[src/rtl/hazard_ctrl_if.sv]
// Purpose: pipeline-side bundle between the datapath and the hazard sequencer.
// Latency: none, plain wires.
// Backpressure: none carried here; stalls are the payload of this bundle.
// Ports (slave = hazard_ctrl view):
//   in : start_i, id_rs1_i, id_rs2_i, ex_memread_i, ex_rd_i, branch_taken_i,
//        dmem_req_i, dmem_ack_i
//   out: pc_write_o, ifid_stall_o, ifid_flush_o, idex_bubble_o, mem_stall_o,
//        err_o, stall_cnt_o, flush_cnt_o
interface hazard_ctrl_if #(
  parameter int CNT_W = 16
);
  logic             start_i;
  logic [4:0]       id_rs1_i;
  logic [4:0]       id_rs2_i;
  logic             ex_memread_i;
  logic [4:0]       ex_rd_i;
  logic             branch_taken_i;
  logic             dmem_req_i;
  logic             dmem_ack_i;
  logic             pc_write_o;
  logic             ifid_stall_o;
  logic             ifid_flush_o;
  logic             idex_bubble_o;
  logic             mem_stall_o;
  logic             err_o;
  logic [CNT_W-1:0] stall_cnt_o;
  logic [CNT_W-1:0] flush_cnt_o;

  // Pipeline / datapath side.
  modport master (
    output start_i, id_rs1_i, id_rs2_i, ex_memread_i, ex_rd_i,
           branch_taken_i, dmem_req_i, dmem_ack_i,
    input  pc_write_o, ifid_stall_o, ifid_flush_o, idex_bubble_o,
           mem_stall_o, err_o, stall_cnt_o, flush_cnt_o
  );

  // Hazard sequencer side.
  modport slave (
    input  start_i, id_rs1_i, id_rs2_i, ex_memread_i, ex_rd_i,
           branch_taken_i, dmem_req_i, dmem_ack_i,
    output pc_write_o, ifid_stall_o, ifid_flush_o, idex_bubble_o,
           mem_stall_o, err_o, stall_cnt_o, flush_cnt_o
  );
endinterface

[src/rtl/hazard_ctrl.sv]
// Purpose: stall/flush sequencer for the 5-stage pipeline (load-use, branch flush, D$ miss freeze).
// Latency: all pipeline controls are combinational in the cycle of the event; counters/err update on the next edge.
// Backpressure: a data-cache miss freezes the whole pipeline via mem_stall_o until dmem_ack_i.
// Ports: clk_i clock, rst_i async active-low reset, hz (hazard_ctrl_if.slave) carrying
//   the ID/EX hazard inputs, branch and D$ handshake in, and the PC/IF_ID/ID_EX controls,
//   sticky timeout error and saturating stall/flush counters out.
module hazard_ctrl #(
  parameter int CNT_W       = 16,
  parameter int MEM_TIMEOUT = 255
) (
  input  logic         clk_i,
  input  logic         rst_i,
  hazard_ctrl_if.slave hz
);

  localparam int WAIT_W = $clog2(MEM_TIMEOUT + 1);
  localparam logic [WAIT_W-1:0] WAIT_MAX  = WAIT_W'(MEM_TIMEOUT);
  localparam logic [WAIT_W-1:0] WAIT_LAST = WAIT_W'(MEM_TIMEOUT - 1);

  localparam logic [1:0] ST_IDLE     = 2'd0;
  localparam logic [1:0] ST_RUN      = 2'd1;
  localparam logic [1:0] ST_MEM_WAIT = 2'd2;

  logic [1:0]        state_q;
  logic [1:0]        state_d;
  logic [WAIT_W-1:0] wait_cnt_q;
  logic              err_q;
  logic [CNT_W-1:0]  stall_cnt_q;
  logic [CNT_W-1:0]  flush_cnt_q;

  logic miss;
  logic waiting;
  logic freeze;
  logic active;
  logic load_use;
  logic stall_ev;
  logic flush_ev;

  assign miss    = hz.dmem_req_i & ~hz.dmem_ack_i;
  assign waiting = (state_q == ST_MEM_WAIT) & ~hz.dmem_ack_i;

  // The freeze is raised in the very cycle of the miss, before the FSM has
  // moved, so the MEM stage never advances past an unfinished access.
  assign freeze = ((state_q == ST_RUN) & miss) | waiting;

  // The ack cycle of MEM_WAIT is a normal running cycle: the pipeline
  // re-presents the hazard/branch inputs that were held during the freeze.
  assign active = ((state_q == ST_RUN) | (state_q == ST_MEM_WAIT)) & ~freeze;

  assign load_use = hz.ex_memread_i & (hz.ex_rd_i != 5'd0) &
                    ((hz.ex_rd_i == hz.id_rs1_i) | (hz.ex_rd_i == hz.id_rs2_i));

  // Load-use wins over a taken branch; the branch stays in ID and resolves
  // again next cycle, so dropping the flush here loses nothing.
  assign stall_ev = active & load_use;
  assign flush_ev = active & hz.branch_taken_i & ~load_use;

  assign hz.pc_write_o    = active & ~load_use;
  assign hz.ifid_stall_o  = ~active | load_use;
  assign hz.ifid_flush_o  = flush_ev;
  assign hz.idex_bubble_o = stall_ev;
  assign hz.mem_stall_o   = freeze;
  assign hz.err_o         = err_q;
  assign hz.stall_cnt_o   = stall_cnt_q;
  assign hz.flush_cnt_o   = flush_cnt_q;

  always_comb begin
    state_d = state_q;
    case (state_q)
      ST_IDLE: begin
        if (hz.start_i) state_d = ST_RUN;
      end
      ST_RUN: begin
        // An outstanding miss must be waited out even if start_i drops.
        if (miss)             state_d = ST_MEM_WAIT;
        else if (!hz.start_i) state_d = ST_IDLE;
      end
      ST_MEM_WAIT: begin
        if (hz.dmem_ack_i) state_d = hz.start_i ? ST_RUN : ST_IDLE;
      end
      default: state_d = ST_IDLE;
    endcase
  end

  always_ff @(posedge clk_i or negedge rst_i) begin
    if (!rst_i) begin
      state_q     <= ST_IDLE;
      wait_cnt_q  <= '0;
      err_q       <= 1'b0;
      stall_cnt_q <= '0;
      flush_cnt_q <= '0;
    end else begin
      state_q <= state_d;

      // wait_cnt counts completed MEM_WAIT cycles without ack; it parks at
      // MEM_TIMEOUT so it cannot wrap during an arbitrarily long wait.
      if (waiting) begin
        if (wait_cnt_q != WAIT_MAX) wait_cnt_q <= wait_cnt_q + WAIT_W'(1);
        if (wait_cnt_q == WAIT_LAST) err_q <= 1'b1;
      end else begin
        wait_cnt_q <= '0;
      end

      if (stall_ev && (stall_cnt_q != {CNT_W{1'b1}})) stall_cnt_q <= stall_cnt_q + CNT_W'(1);
      if (flush_ev && (flush_cnt_q != {CNT_W{1'b1}})) flush_cnt_q <= flush_cnt_q + CNT_W'(1);
    end
  end

endmodule

[src/flat_wrapper.sv]
// flat-port wrapper written by rule: the top's interface ports become plain ports
module hazard_ctrl_flat 
#(
  parameter int CNT_W       = 16,
  parameter int MEM_TIMEOUT = 255
)
  (clk_i, rst_i, hz_start_i, hz_id_rs1_i, hz_id_rs2_i, hz_ex_memread_i, hz_ex_rd_i, hz_branch_taken_i, hz_dmem_req_i, hz_dmem_ack_i, hz_pc_write_o, hz_ifid_stall_o, hz_ifid_flush_o, hz_idex_bubble_o, hz_mem_stall_o, hz_err_o, hz_stall_cnt_o, hz_flush_cnt_o);
  hazard_ctrl_if #(.CNT_W(CNT_W)) hz_i ();
  input  logic clk_i;
  input  logic rst_i;
  input wire logic [$bits(hz_i.start_i)-1:0] hz_start_i;
  input wire logic [$bits(hz_i.id_rs1_i)-1:0] hz_id_rs1_i;
  input wire logic [$bits(hz_i.id_rs2_i)-1:0] hz_id_rs2_i;
  input wire logic [$bits(hz_i.ex_memread_i)-1:0] hz_ex_memread_i;
  input wire logic [$bits(hz_i.ex_rd_i)-1:0] hz_ex_rd_i;
  input wire logic [$bits(hz_i.branch_taken_i)-1:0] hz_branch_taken_i;
  input wire logic [$bits(hz_i.dmem_req_i)-1:0] hz_dmem_req_i;
  input wire logic [$bits(hz_i.dmem_ack_i)-1:0] hz_dmem_ack_i;
  output wire logic [$bits(hz_i.pc_write_o)-1:0] hz_pc_write_o;
  output wire logic [$bits(hz_i.ifid_stall_o)-1:0] hz_ifid_stall_o;
  output wire logic [$bits(hz_i.ifid_flush_o)-1:0] hz_ifid_flush_o;
  output wire logic [$bits(hz_i.idex_bubble_o)-1:0] hz_idex_bubble_o;
  output wire logic [$bits(hz_i.mem_stall_o)-1:0] hz_mem_stall_o;
  output wire logic [$bits(hz_i.err_o)-1:0] hz_err_o;
  output wire logic [$bits(hz_i.stall_cnt_o)-1:0] hz_stall_cnt_o;
  output wire logic [$bits(hz_i.flush_cnt_o)-1:0] hz_flush_cnt_o;
  assign hz_i.start_i = hz_start_i;
  assign hz_i.id_rs1_i = hz_id_rs1_i;
  assign hz_i.id_rs2_i = hz_id_rs2_i;
  assign hz_i.ex_memread_i = hz_ex_memread_i;
  assign hz_i.ex_rd_i = hz_ex_rd_i;
  assign hz_i.branch_taken_i = hz_branch_taken_i;
  assign hz_i.dmem_req_i = hz_dmem_req_i;
  assign hz_i.dmem_ack_i = hz_dmem_ack_i;
  assign hz_pc_write_o = hz_i.pc_write_o;
  assign hz_ifid_stall_o = hz_i.ifid_stall_o;
  assign hz_ifid_flush_o = hz_i.ifid_flush_o;
  assign hz_idex_bubble_o = hz_i.idex_bubble_o;
  assign hz_mem_stall_o = hz_i.mem_stall_o;
  assign hz_err_o = hz_i.err_o;
  assign hz_stall_cnt_o = hz_i.stall_cnt_o;
  assign hz_flush_cnt_o = hz_i.flush_cnt_o;
  hazard_ctrl #(.CNT_W(CNT_W), .MEM_TIMEOUT(MEM_TIMEOUT)) u_core (.clk_i(clk_i), .rst_i(rst_i), .hz(hz_i));
endmodule
[config.mk]
export PLATFORM = asap7
export DESIGN_NAME = hazard_ctrl_flat
export DESIGN_NICKNAME = d
export VERILOG_FILES = /design/src/rtl/hazard_ctrl_if.sv /design/src/rtl/hazard_ctrl.sv /design/src/flat_wrapper.sv
export SDC_FILE = /design/constraint.sdc
export NUM_CORES = 1
export LEC_CHECK = 0
export ABC_AREA = 0
export BUFFER_PORTS_ARGS = -buffer_cell BUFx2_ASAP7_75t_R
export CAP_MARGIN = 30
export CORE_MARGIN = 2
export CORE_UTILIZATION = 35
export CORNER = TC
export DETAILED_ROUTE_END_ITERATION = 8
export RECOVER_POWER = 50
export SLEW_MARGIN = 20
export SYNTH_ARGS = -nofsm -noshare
export SYNTH_HDL_FRONTEND = slang
export SYNTH_SLANG_ARGS = --single-unit
[constraint.sdc]
# times in ps, capacitances in fF
create_clock -name clk_i -period 903 [get_ports clk_i]
set_clock_uncertainty 15 [all_clocks]
set_input_delay 45.15 -clock clk_i [delete_from_list [all_inputs] [get_ports clk_i]]
set_output_delay 45.15 -clock clk_i [all_outputs]
set_load 3 [all_outputs]
==> results of run 1 <==
[kinds of logic (layout without fill, tap and decap cells)]
logic type      after synthesis  after routing  share of synthesized area, %
buf+inv                      49            114                          6.64
compound gates               21             21                          6.68
simple gates                 91             91                          24.8
xor+xnor                     31             31                          14.5
flops                        43             43                          47.3
other cells                   1             43                         0.127
[state kept, by name (all words and copies together), names as in the netlist]
| signal | count |
|---|---|
| u_core.wait_cnt_q | 8 |
| u_core.state_q | 2 |
| u_core.hz.err_o | 1 |
| u_core.hz.stall_cnt_o | 16 |
| u_core.hz.flush_cnt_o | 16 |
[how the worst max path moves through the flow]
stage,startpoint,end,slack [ps],depth (start not counted)
floorplan,u_core.hz.stall_cnt_o[1],u_core.hz.stall_cnt_o[14],558,6
global placement,hz_ex_rd_i[1],u_core.hz.stall_cnt_o[5],545,7
detailed placement,hz_ex_rd_i[1],u_core.hz.stall_cnt_o[5],543,7
CTS,u_core.hz.stall_cnt_o[0],u_core.hz.stall_cnt_o[14],543,6
global route,u_core.hz.stall_cnt_o[0],u_core.hz.stall_cnt_o[14],537,6
finish,u_core.hz.stall_cnt_o[0],u_core.hz.stall_cnt_o[14],544,6
[metrics by stage]
step	utilization [%]	area (sq um)	setup slack [ps]	hold slack, ps
floorplan	-	36.3	558	8.99
global placement	44.4	42.4	545	44.5
detailed placement	44.4	42.4	543	46.1
CTS	45.3	43.2	543	4.56
global route	45.3	43.2	537	5.40
finish	45.3	43.2	544	5.73
[critical path: cells and delay by family, from the launching register on]
family / cells / cell delay (ps)
flops: 1 / 82
simple gates: 6 / 261
[routing by layer]
metal  track usage (%)  vias up
M1                   -      939
M2                9.31     1320
M3                7.92      111
M4                2.58       27
M5                1.64        0
M6                   0        0
M7                   0        -
[cell usage after synthesis, types with 4 or more instances]
| master | number |
|---|---|
| AND2x2 | 11 |
| AND3x1 | 12 |
| AO21x1 | 4 |
| AOI21x1 | 4 |
| DFFASRHQNx1 | 43 |
| INVx1 | 45 |
| NAND2x1 | 8 |
| NOR2x1 | 10 |
| OA211x2 | 4 |
| OAI21x1 | 7 |
| OR3x1 | 22 |
| OR4x1 | 14 |
| OR5x1 | 7 |
| XNOR2x2 | 19 |
| XOR2x2 | 11 |
[report_power, final]
group | total, mW | internal [mW] | switching [mW]
Clock | 0.0298 | 0.0124 | 0.0173
Sequential | 0.0623 | 0.0531 | 0.00918
Combinational | 0.0494 | 0.0230 | 0.0263
Total | 0.141 | 0.0886 | 0.0528
[cell usage in the layout (no fill, tap or decap)]
cell type / n
AND2x2: 11
AND2x4: 1
AND3x1: 12
AND4x1: 1
AND5x1: 1
AO21x1: 4
AOI21x1: 4
BUFx10: 1
BUFx2: 68
DFFASRHQNx1: 43
INVx1: 45
NAND2x1: 8
NOR2x1: 10
NOR3x1: 1
OA211x2: 4
OA21x2: 2
OAI21x1: 7
OR2x2: 3
OR3x1: 22
OR4x1: 14
OR5x1: 7
TIEHIx1: 43
XNOR2x1: 1
XNOR2x2: 19
XOR2x2: 11
[layout make-up]
| cell class | instances | area share [%] |
|---|---|---|
| well taps | 72 | 4.86 |
| multi-input cells | 143 | 36.6 |
| flip-flops and latches | 43 | 37.7 |
| inverters | 45 | 4.55 |
| repair buffers | 61 | 10.3 |
| tie cells | 43 | 4.35 |
| clock buffers | 8 | 1.65 |
==> impl_metrics.py, run 1 <==
metrics = {
    "drt": {
        "drt_pre_antenna_iters": 2,
        "highest_layer": "M5",
        "drcViolationCount": 0,
        "wl_per_cell_um": 1.65,
        "drt_wl_total_um": 686,
        "wl_m2_um": 274,
        "viasPerCell": 5.78,
        "vias": 2397,
        "wl_m3_um": 304,
        "dr_wl_m4_um": 75,
        "drt_iter0_drc": 49,
        "ant_nets": 0,
    },
    "layout": {
        "antenna_cells": 0,
        "multiInputGateArea_sq_um": 15.8,
        "final-instance-count-excl-fill": 415,
        "area_growth_pct": 25.5,
        "regArea_sq_um": 16.3,
        "drive_gt1_share_pct": 35.0,
        "fin_nets": 364,
        "fill_cells": 529,
    },
    "clock_network": {
        "cts_buffers": 5,
        "root_buffer": "BUFx2",
        "cts_setup_buffers": 0,
        "clk-insertion-delay-late_ps": 54,
        "ctsHtreeMaxLevel": 2,
        "hold_buffers": 2,
        "cts.sinks": 43,
        "cts_tree": "done",
        "cts_resized": 0,
        "clk_pin_slew_ps": 38,
        "clk_path_buf_depth": 2,
    },
    "floorplan": {
        "core_sq_um": 95.5,
        "dieArea_sq_um": 194,
        "start_util_pct": 36.1,
        "row_count": 36,
        "io_pins": 60,
        "fp.dieH_um": 13.9,
        "fp.dieW_um": 13.9,
    },
    "setup_path": {
        "path_cells": "OR4x1 -> OR5x1 -> OR4x1 -> OR4x1 -> OR3x1 -> AND2x4",
        "crit_fanout": 5,
        "slowest_delay_ps": 82,
        "start_kind": "register",
        "r2r_cells": 6,
        "cp.required_ps": 941,
        "r2r_slack_ps": 544,
        "cp_common_cell": "OR4x1",
        "critPathKind": "register to register",
        "r2r-end": "u_core.hz.stall_cnt_o[14]",
        "cp-end-kind": "register",
        "arrival_ps": 397,
        "reg2reg_from": "u_core.hz.stall_cnt_o[0]",
        "slowest_stage": "DFFASRHQNx1",
    },
    "sta": {
        "slew_viol_final": 0,
        "timing.final.crit_share_pct": 39.7,
        "worst_pin_slew_ps": 198,
        "fin_setup_tns_ps": 0,
        "relSlewSlack_pct": 38.0,
        "setup_violations": 0,
        "timing.fmax_mhz": 2790,
        "hold_viol_final": 0,
        "grt_setup_unrepaired": "no",
        "min_period_ps": 359,
    },
    "placed_design": {
        "io_buffers": 59,
        "dp.cells": 405,
        "gp_congestion": 0.524,
        "detailed_place_hpwl_um": 550,
    },
    "pwr": {
        "ir_drop_mv": 1.13,
        "total_leakage_power_nw": 31.2,
        "p_total_mw": 0.141,
        "powerDensity_nw_per_um2": 3270,
    },
    "global_route": {
        "grt_pass1_wl_um": 1120,
        "gr-total-overflow": 0,
        "grt_pass1_vias": 2257,
        "grt_max_degree": 44,
        "grt_use_total_pct": 4.35,
    },
    "flow_run": {
        "cap_violations": 0,
    },
    "synthesis": {
        "async_flop_share_pct": 100,
        "ys_warn_count": 1,
        "synth_cell_types": 25,
        "yosys_most_used_dff": "DFFASRHQNx1",
        "syn_inst": 236,
        "ys_ff_latch": 43,
        "ys_seq_area_share_pct": 47.3,
        "synth_top_area_share_pct": 47.3,
        "synth_area_sq_um": 34.5,
        "yosys.area.top_type": "DFFASRHQNx1",
        "syn_avg_cell_area_sq_um": 0.146,
        "synthTopCellsByArea": "DFFASRHQNx1 47%, XNOR2x2 8.8%, INVx1 5.7%, OR3x1 5.6%, XOR2x2 5.1%",
    },
    "worst_hold_path": {
        "hp-class": "input pin to async pin",
    },
    "run_status": {
        "status": "finished, final reports clean",
    },
}
(Power assumes the default switching activity.)
==> inputs of run 2 (changes only) <==
==> constraint.sdc (replaced) <==
# times in ps, capacitances in fF
create_clock -name clk_i -period 350 [get_ports clk_i]
set_clock_uncertainty 15 [all_clocks]
set_input_delay 17.5 -clock clk_i [delete_from_list [all_inputs] [get_ports clk_i]]
set_output_delay 17.5 -clock clk_i [all_outputs]
set_load 3 [all_outputs]
==> impl_metrics.py, run 2 (synthesized netlist as in run 1, its figures left out) <==
metrics = {
    "global_route": {
        "grt_pass1_wl_um": 1150,
        "grt_pass1_vias": 2427,
        "grt_max_degree": 28,
        "grt_use_total_pct": 4.47,
        "gr-total-overflow": 0,
    },
    "placed_design": {
        "gp_congestion": 0.526,
        "pre_cts_ws_ps": 15.6,
        "io_buffers": 59,
        "detailed_place_hpwl_um": 557,
        "dpl_cell_area_sq_um": 43.3,
        "dp.cells": 416,
    },
    "layout": {
        "antenna_cells": 0,
        "area_growth_pct": 30.8,
        "final-instance-count-excl-fill": 437,
        "final_util_pct": 47.2,
        "fill_cells": 526,
        "drive_gt1_share_pct": 38.9,
        "final_design_area_no_fill_sq_um": 45.1,
        "final_common_cell": "BUFx2",
        "mostFrequentLayoutCells": "77 x BUFx2, 45 x INVx1, 43 x DFFASRHQNx1, 43 x TIEHIx1, 22 x OR3x1",
        "fin_nets": 386,
    },
    "drt": {
        "viasPerCell": 5.63,
        "vias": 2459,
        "wl_m3_um": 316,
        "dr_wl_m4_um": 77,
        "drt_iter0_drc": 32,
        "drt_wl_total_um": 709,
        "drcViolationCount": 0,
        "wl_m2_um": 286,
        "wl_per_cell_um": 1.62,
        "ant_nets": 0,
        "drt_pre_antenna_iters": 3,
    },
    "pwr": {
        "power_frac_comb_pct": 38.4,
        "powerDensity_nw_per_um2": 8530,
        "total_leakage_power_nw": 34.0,
        "ir_drop_mv": 3.83,
        "p_int_mw": 0.242,
        "seqPwrFrac_pct": 39.8,
        "p_sw_mw": 0.143,
        "p_total_mw": 0.385,
        "pwr-share-clk_pct": 21.8,
        "swShare_pct": 37.1,
    },
    "sta": {
        "relSlewSlack_pct": 62.7,
        "slew_viol_final": 0,
        "worst_pin_slew_ps": 119,
        "fin_setup_tns_ps": 0,
        "layout_setup_ws_ps": 9.33,
        "min_period_ps": 341,
        "timing.fmax_mhz": 2940,
        "timing.final.crit_share_pct": 97.3,
        "grt_setup_unrepaired": "no",
        "hold_slack_ps": 5.77,
        "setup_violations": 0,
        "hold_viol_final": 0,
    },
    "clock_network": {
        "clk-insertion-delay-late_ps": 56,
        "cts_buffers": 5,
        "clk_path_buf_depth": 2,
        "cts.sinks": 43,
        "clk_pin_slew_ps": 42,
        "cts_tree": "done",
        "root_buffer": "BUFx2",
        "ctsHtreeMaxLevel": 2,
        "cts_setup_buffers": 0,
    },
    "setup_path": {
        "slowest_delay_ps": 73,
        "cp-end-kind": "register",
        "r2r_slack_ps": 9,
        "r2r_cells": 6,
        "critPathKind": "register to register",
        "start_kind": "register",
        "cp_common_cell": "OR4x1",
        "arrival_ps": 382,
        "cp.required_ps": 391,
        "crit_fanout": 3,
        "path_cells": "OR4x1 -> OR5x1 -> OR4x1 -> OR4x1 -> OR3x1 -> AND2x4",
        "slowest_stage": "DFFASRHQNx1",
    },
    "floorplan": {
        "fp.dieW_um": 13.9,
        "row_count": 36,
        "fp.dieH_um": 13.9,
        "dieArea_sq_um": 194,
        "io_pins": 60,
        "core_sq_um": 95.5,
        "start_util_pct": 36.1,
    },
    "worst_hold_path": {
        "hp-class": "input pin to register",
        "hold_depth": 5,
    },
    "flow_run": {
        "cap_violations": 0,
    },
    "run_status": {
        "status": "finished, final reports clean",
    },
}
## run 2: changes by cell type in the layout (fill, tap and decap cells not counted), sizes merged
cell,change
BUF,+21
INV,+1
## run 2: cell type report
type,count,area (sq um),area share (%)
Clock inverter,1,0.0875,0.194
Timing Repair Buffer,83,6.21,13.8
Multi-Input combinational cell,143,15.8,35.1
Sequential cell,43,16.3,36.1
Tie cell,43,1.88,4.17
Inverter,45,1.97,4.36
Tap cell,72,2.10,4.66
Clock buffer,7,0.714,1.58
## run 2: power by group through the flow
stage               Combinational (mW)  Sequential, mW  Clock [mW]
finish                           0.148           0.153      0.0838
global route                     0.157           0.155      0.0899
CTS                              0.151           0.153      0.0861
detailed placement               0.147           0.158           0
global placement                 0.147           0.157           0
floorplan                       0.0913           0.162           0
## run 2: worst max-delay path, delay by kind of cell, from the launching register on
kind / cells / cell delay (ps)
and+or+nand+nor: 6 / 253
DFF: 1 / 73
## run 2: layer usage
| layer | track usage [%] | share of wire (%) |
|---|---|---|
| M2 | 9.48 | 40 |
| M3 | 8.40 | 45 |
| M4 | 2.56 | 11 |
| M5 | 1.54 | 3.9 |
| M6 | 0 | 0 |
| M7 | 0 | 0 |
## run 2: worst paths after layout
| kind | from | end |
|---|---|---|
| setup / recovery | u_core.hz.stall_cnt_o[2] | u_core.hz.stall_cnt_o[14] |
| hold / removal | hz_start_i | u_core.state_q[0] |
| setup reg to reg | u_core.hz.stall_cnt_o[2] | u_core.hz.stall_cnt_o[14] |
| hold reg to reg | u_core.hz.stall_cnt_o[15] | u_core.hz.stall_cnt_o[15] |
| max in group asynchronous | rst_i | u_core.hz.flush_cnt_o[12] |
| min in group asynchronous | rst_i | u_core.hz.flush_cnt_o[6] |
## run 2: timing repair
action | 4_1_cts | 5_1_grt
gates resized for setup | 0 | 0
setup endpoints to repair | 0 | 0
hold buffers | 13 | 0
hold endpoints to repair | 48 | 0
==> inputs of run 3 (changes only) <==
--- a/config.mk
+++ b/config.mk
@@ -8,10 +8,13 @@
 export ABC_AREA = 0
 export BUFFER_PORTS_ARGS = -buffer_cell BUFx2_ASAP7_75t_R
 export CAP_MARGIN = 30
+export CELL_PAD_IN_SITES_DETAIL_PLACEMENT = 0
+export CELL_PAD_IN_SITES_GLOBAL_PLACEMENT = 2
 export CORE_MARGIN = 2
 export CORE_UTILIZATION = 35
 export CORNER = TC
 export DETAILED_ROUTE_END_ITERATION = 8
+export PLACE_DENSITY_LB_ADDON = 0.1
 export RECOVER_POWER = 50
 export SLEW_MARGIN = 20
 export SYNTH_ARGS = -nofsm -noshare
==> impl_metrics.py, run 3 (synthesized netlist as in run 1, its figures left out) <==
metrics = {
    "floorplan": {
        "dieArea_sq_um": 194,
        "fp.dieH_um": 13.9,
        "core_sq_um": 95.5,
        "start_util_pct": 36.1,
        "fp.dieW_um": 13.9,
        "row_count": 36,
        "io_pins": 60,
    },
    "setup_path": {
        "path_cells": "OR4x1 -> OR5x1 -> OR4x1 -> OR4x1 -> OR3x1 -> AND2x4",
        "r2r_slack_ps": 13,
        "cp-startpoint": "u_core.hz.stall_cnt_o[2]",
        "cp.required_ps": 395,
        "crit_family": "simple AND/OR/NAND/NOR gates",
        "cp-end-kind": "register",
        "slowest_delay_ps": 72,
        "start_kind": "register",
        "crit_buf_inv": 0,
        "r2r-end": "u_core.hz.stall_cnt_o[14]",
        "critPathKind": "register to register",
        "crit_fanout": 3,
        "reg2reg_from": "u_core.hz.stall_cnt_o[2]",
        "arrival_ps": 382,
        "slowest_stage": "DFFASRHQNx1",
        "r2r_cells": 6,
        "cp_common_cell": "OR4x1",
    },
    "global_route": {
        "grt_pass1_wl_um": 1130,
        "grt_max_degree": 24,
        "gr-total-overflow": 0,
        "grt_use_total_pct": 4.42,
        "grt_pass1_vias": 2400,
    },
    "clock_network": {
        "clk_path_buf_depth": 2,
        "clk_pin_slew_ps": 41,
        "clk-insertion-delay-late_ps": 56,
        "cts.sinks": 43,
        "cts_buffers": 5,
        "cts_tree": "done",
        "ctsHtreeMaxLevel": 2,
        "cts_resized": 0,
        "root_buffer": "BUFx2",
        "cts_setup_buffers": 0,
    },
    "drt": {
        "viasPerCell": 5.54,
        "ant_nets": 0,
        "drt_iter0_drc": 45,
        "vias": 2415,
        "drcViolationCount": 0,
        "drt_wl_total_um": 695,
        "wl_per_cell_um": 1.59,
        "drt_pre_antenna_iters": 4,
    },
    "run_status": {
        "status": "finished, final reports clean",
    },
    "sta": {
        "timing.fmax_mhz": 2970,
        "timing.final.crit_share_pct": 96.2,
        "slew_viol_final": 0,
        "relSlewSlack_pct": 65.8,
        "hold_viol_final": 0,
        "grt_setup_unrepaired": "no",
        "min_period_ps": 337,
        "worst_pin_slew_ps": 109,
        "setup_violations": 0,
        "fin_setup_tns_ps": 0,
        "hold_slack_ps": 1.87,
    },
    "placed_design": {
        "io_buffers": 59,
        "gp_congestion": 0.527,
        "detailed_place_hpwl_um": 546,
    },
    "pwr": {
        "p_sw_mw": 0.143,
        "powerDensity_nw_per_um2": 8260,
        "pwr-share-clk_pct": 18.4,
        "power_frac_comb_pct": 40.2,
        "p_int_mw": 0.227,
        "total_leakage_power_nw": 33.5,
        "seqPwrFrac_pct": 41.4,
        "swShare_pct": 38.6,
        "ir_drop_mv": 3.07,
    },
    "layout": {
        "fill_cells": 541,
        "fin_nets": 385,
        "final_common_cell": "BUFx2",
        "antenna_cells": 0,
        "area_growth_pct": 30.0,
        "drive_gt1_share_pct": 38.7,
        "mostFrequentLayoutCells": "77 x BUFx2, 45 x INVx1, 43 x DFFASRHQNx1, 43 x TIEHIx1, 22 x OR3x1",
    },
    "flow_run": {
        "cap_violations": 0,
    },
    "worst_hold_path": {
        "hp-class": "input pin to async pin",
    },
}
run 3: changes by cell type in the layout (fill, tap and decap cells not counted), sizes merged:
cell	delta
BUF	-2
INV	+1
run 3: final cells by class:
class	count	area [sq um]	share of cell area [%]
flip-flops and latches	43	16.3	36.4
multi-input cells	143	15.8	35.3
repair buffers	82	6.14	13.7
well taps	72	2.10	4.69
inverters	45	1.97	4.39
tie cells	43	1.88	4.20
clock buffers	6	0.437	0.976
clock inverters	2	0.146	0.325
run 3: metrics by stage:
step | worst slack (ps) | area (sq um) | std cells | util [%] | power [mW]
floorplan | 4.74 | 36.3 | 278 | - | 0.253
global placement | 18.0 | 43.3 | 416 | 45.4 | 0.306
detailed placement | 14.7 | 43.3 | 416 | 45.4 | 0.306
CTS | 14.6 | 44.8 | 436 | 46.9 | 0.375
global route | 5.62 | 44.8 | 436 | 46.9 | 0.388
finish | 13.3 | 44.8 | 436 | 46.9 | 0.370
run 3: worst max path at each step:
stage / end / slack (ps) / cells after the start
after floorplan: u_core.hz.stall_cnt_o[14] / 5 / 6
after global placement: u_core.hz.stall_cnt_o[14] / 18 / 6
after detailed placement: u_core.hz.stall_cnt_o[14] / 15 / 6
after CTS: u_core.hz.stall_cnt_o[14] / 15 / 6
after global routing: u_core.hz.stall_cnt_o[14] / 6 / 6
final: u_core.hz.stall_cnt_o[14] / 13 / 6
run 3: per-layer routing:
layer / vias up / share of wire, % / wire (um) / GRT usage (%)
M1: 981 / - / - / -
M2: 1293 / 42 / 295 / 9.92
M3: 104 / 45 / 316 / 8.28
M4: 37 / 6.9 / 48 / 1.79
M5: 0 / 5.0 / 35 / 1.70
M6: 0 / 0 / 0 / 0
M7: - / 0 / 0 / 0
run 3: what timing repair did:
item,4_1_cts,5_1_grt
setup endpoints to repair,0,0
hold endpoints to repair,48,0
hold buffers,12,0
run 3: power groups by stage:
stage	Sequential (mW)	Clock (mW)	Combinational [mW]
floorplan	0.162	0	0.0913
global placement	0.158	0	0.148
detailed placement	0.158	0	0.148
CTS	0.153	0.0704	0.151
global route	0.155	0.0751	0.158
finish	0.153	0.0682	0.149
run 3: worst reg2reg max path: stages (launching register included):
cell and delay (ps):
DFFASRHQNx1 72, OR4x1 47, OR5x1 58, OR4x1 50
OR4x1 46, OR3x1 34, AND2x4 20
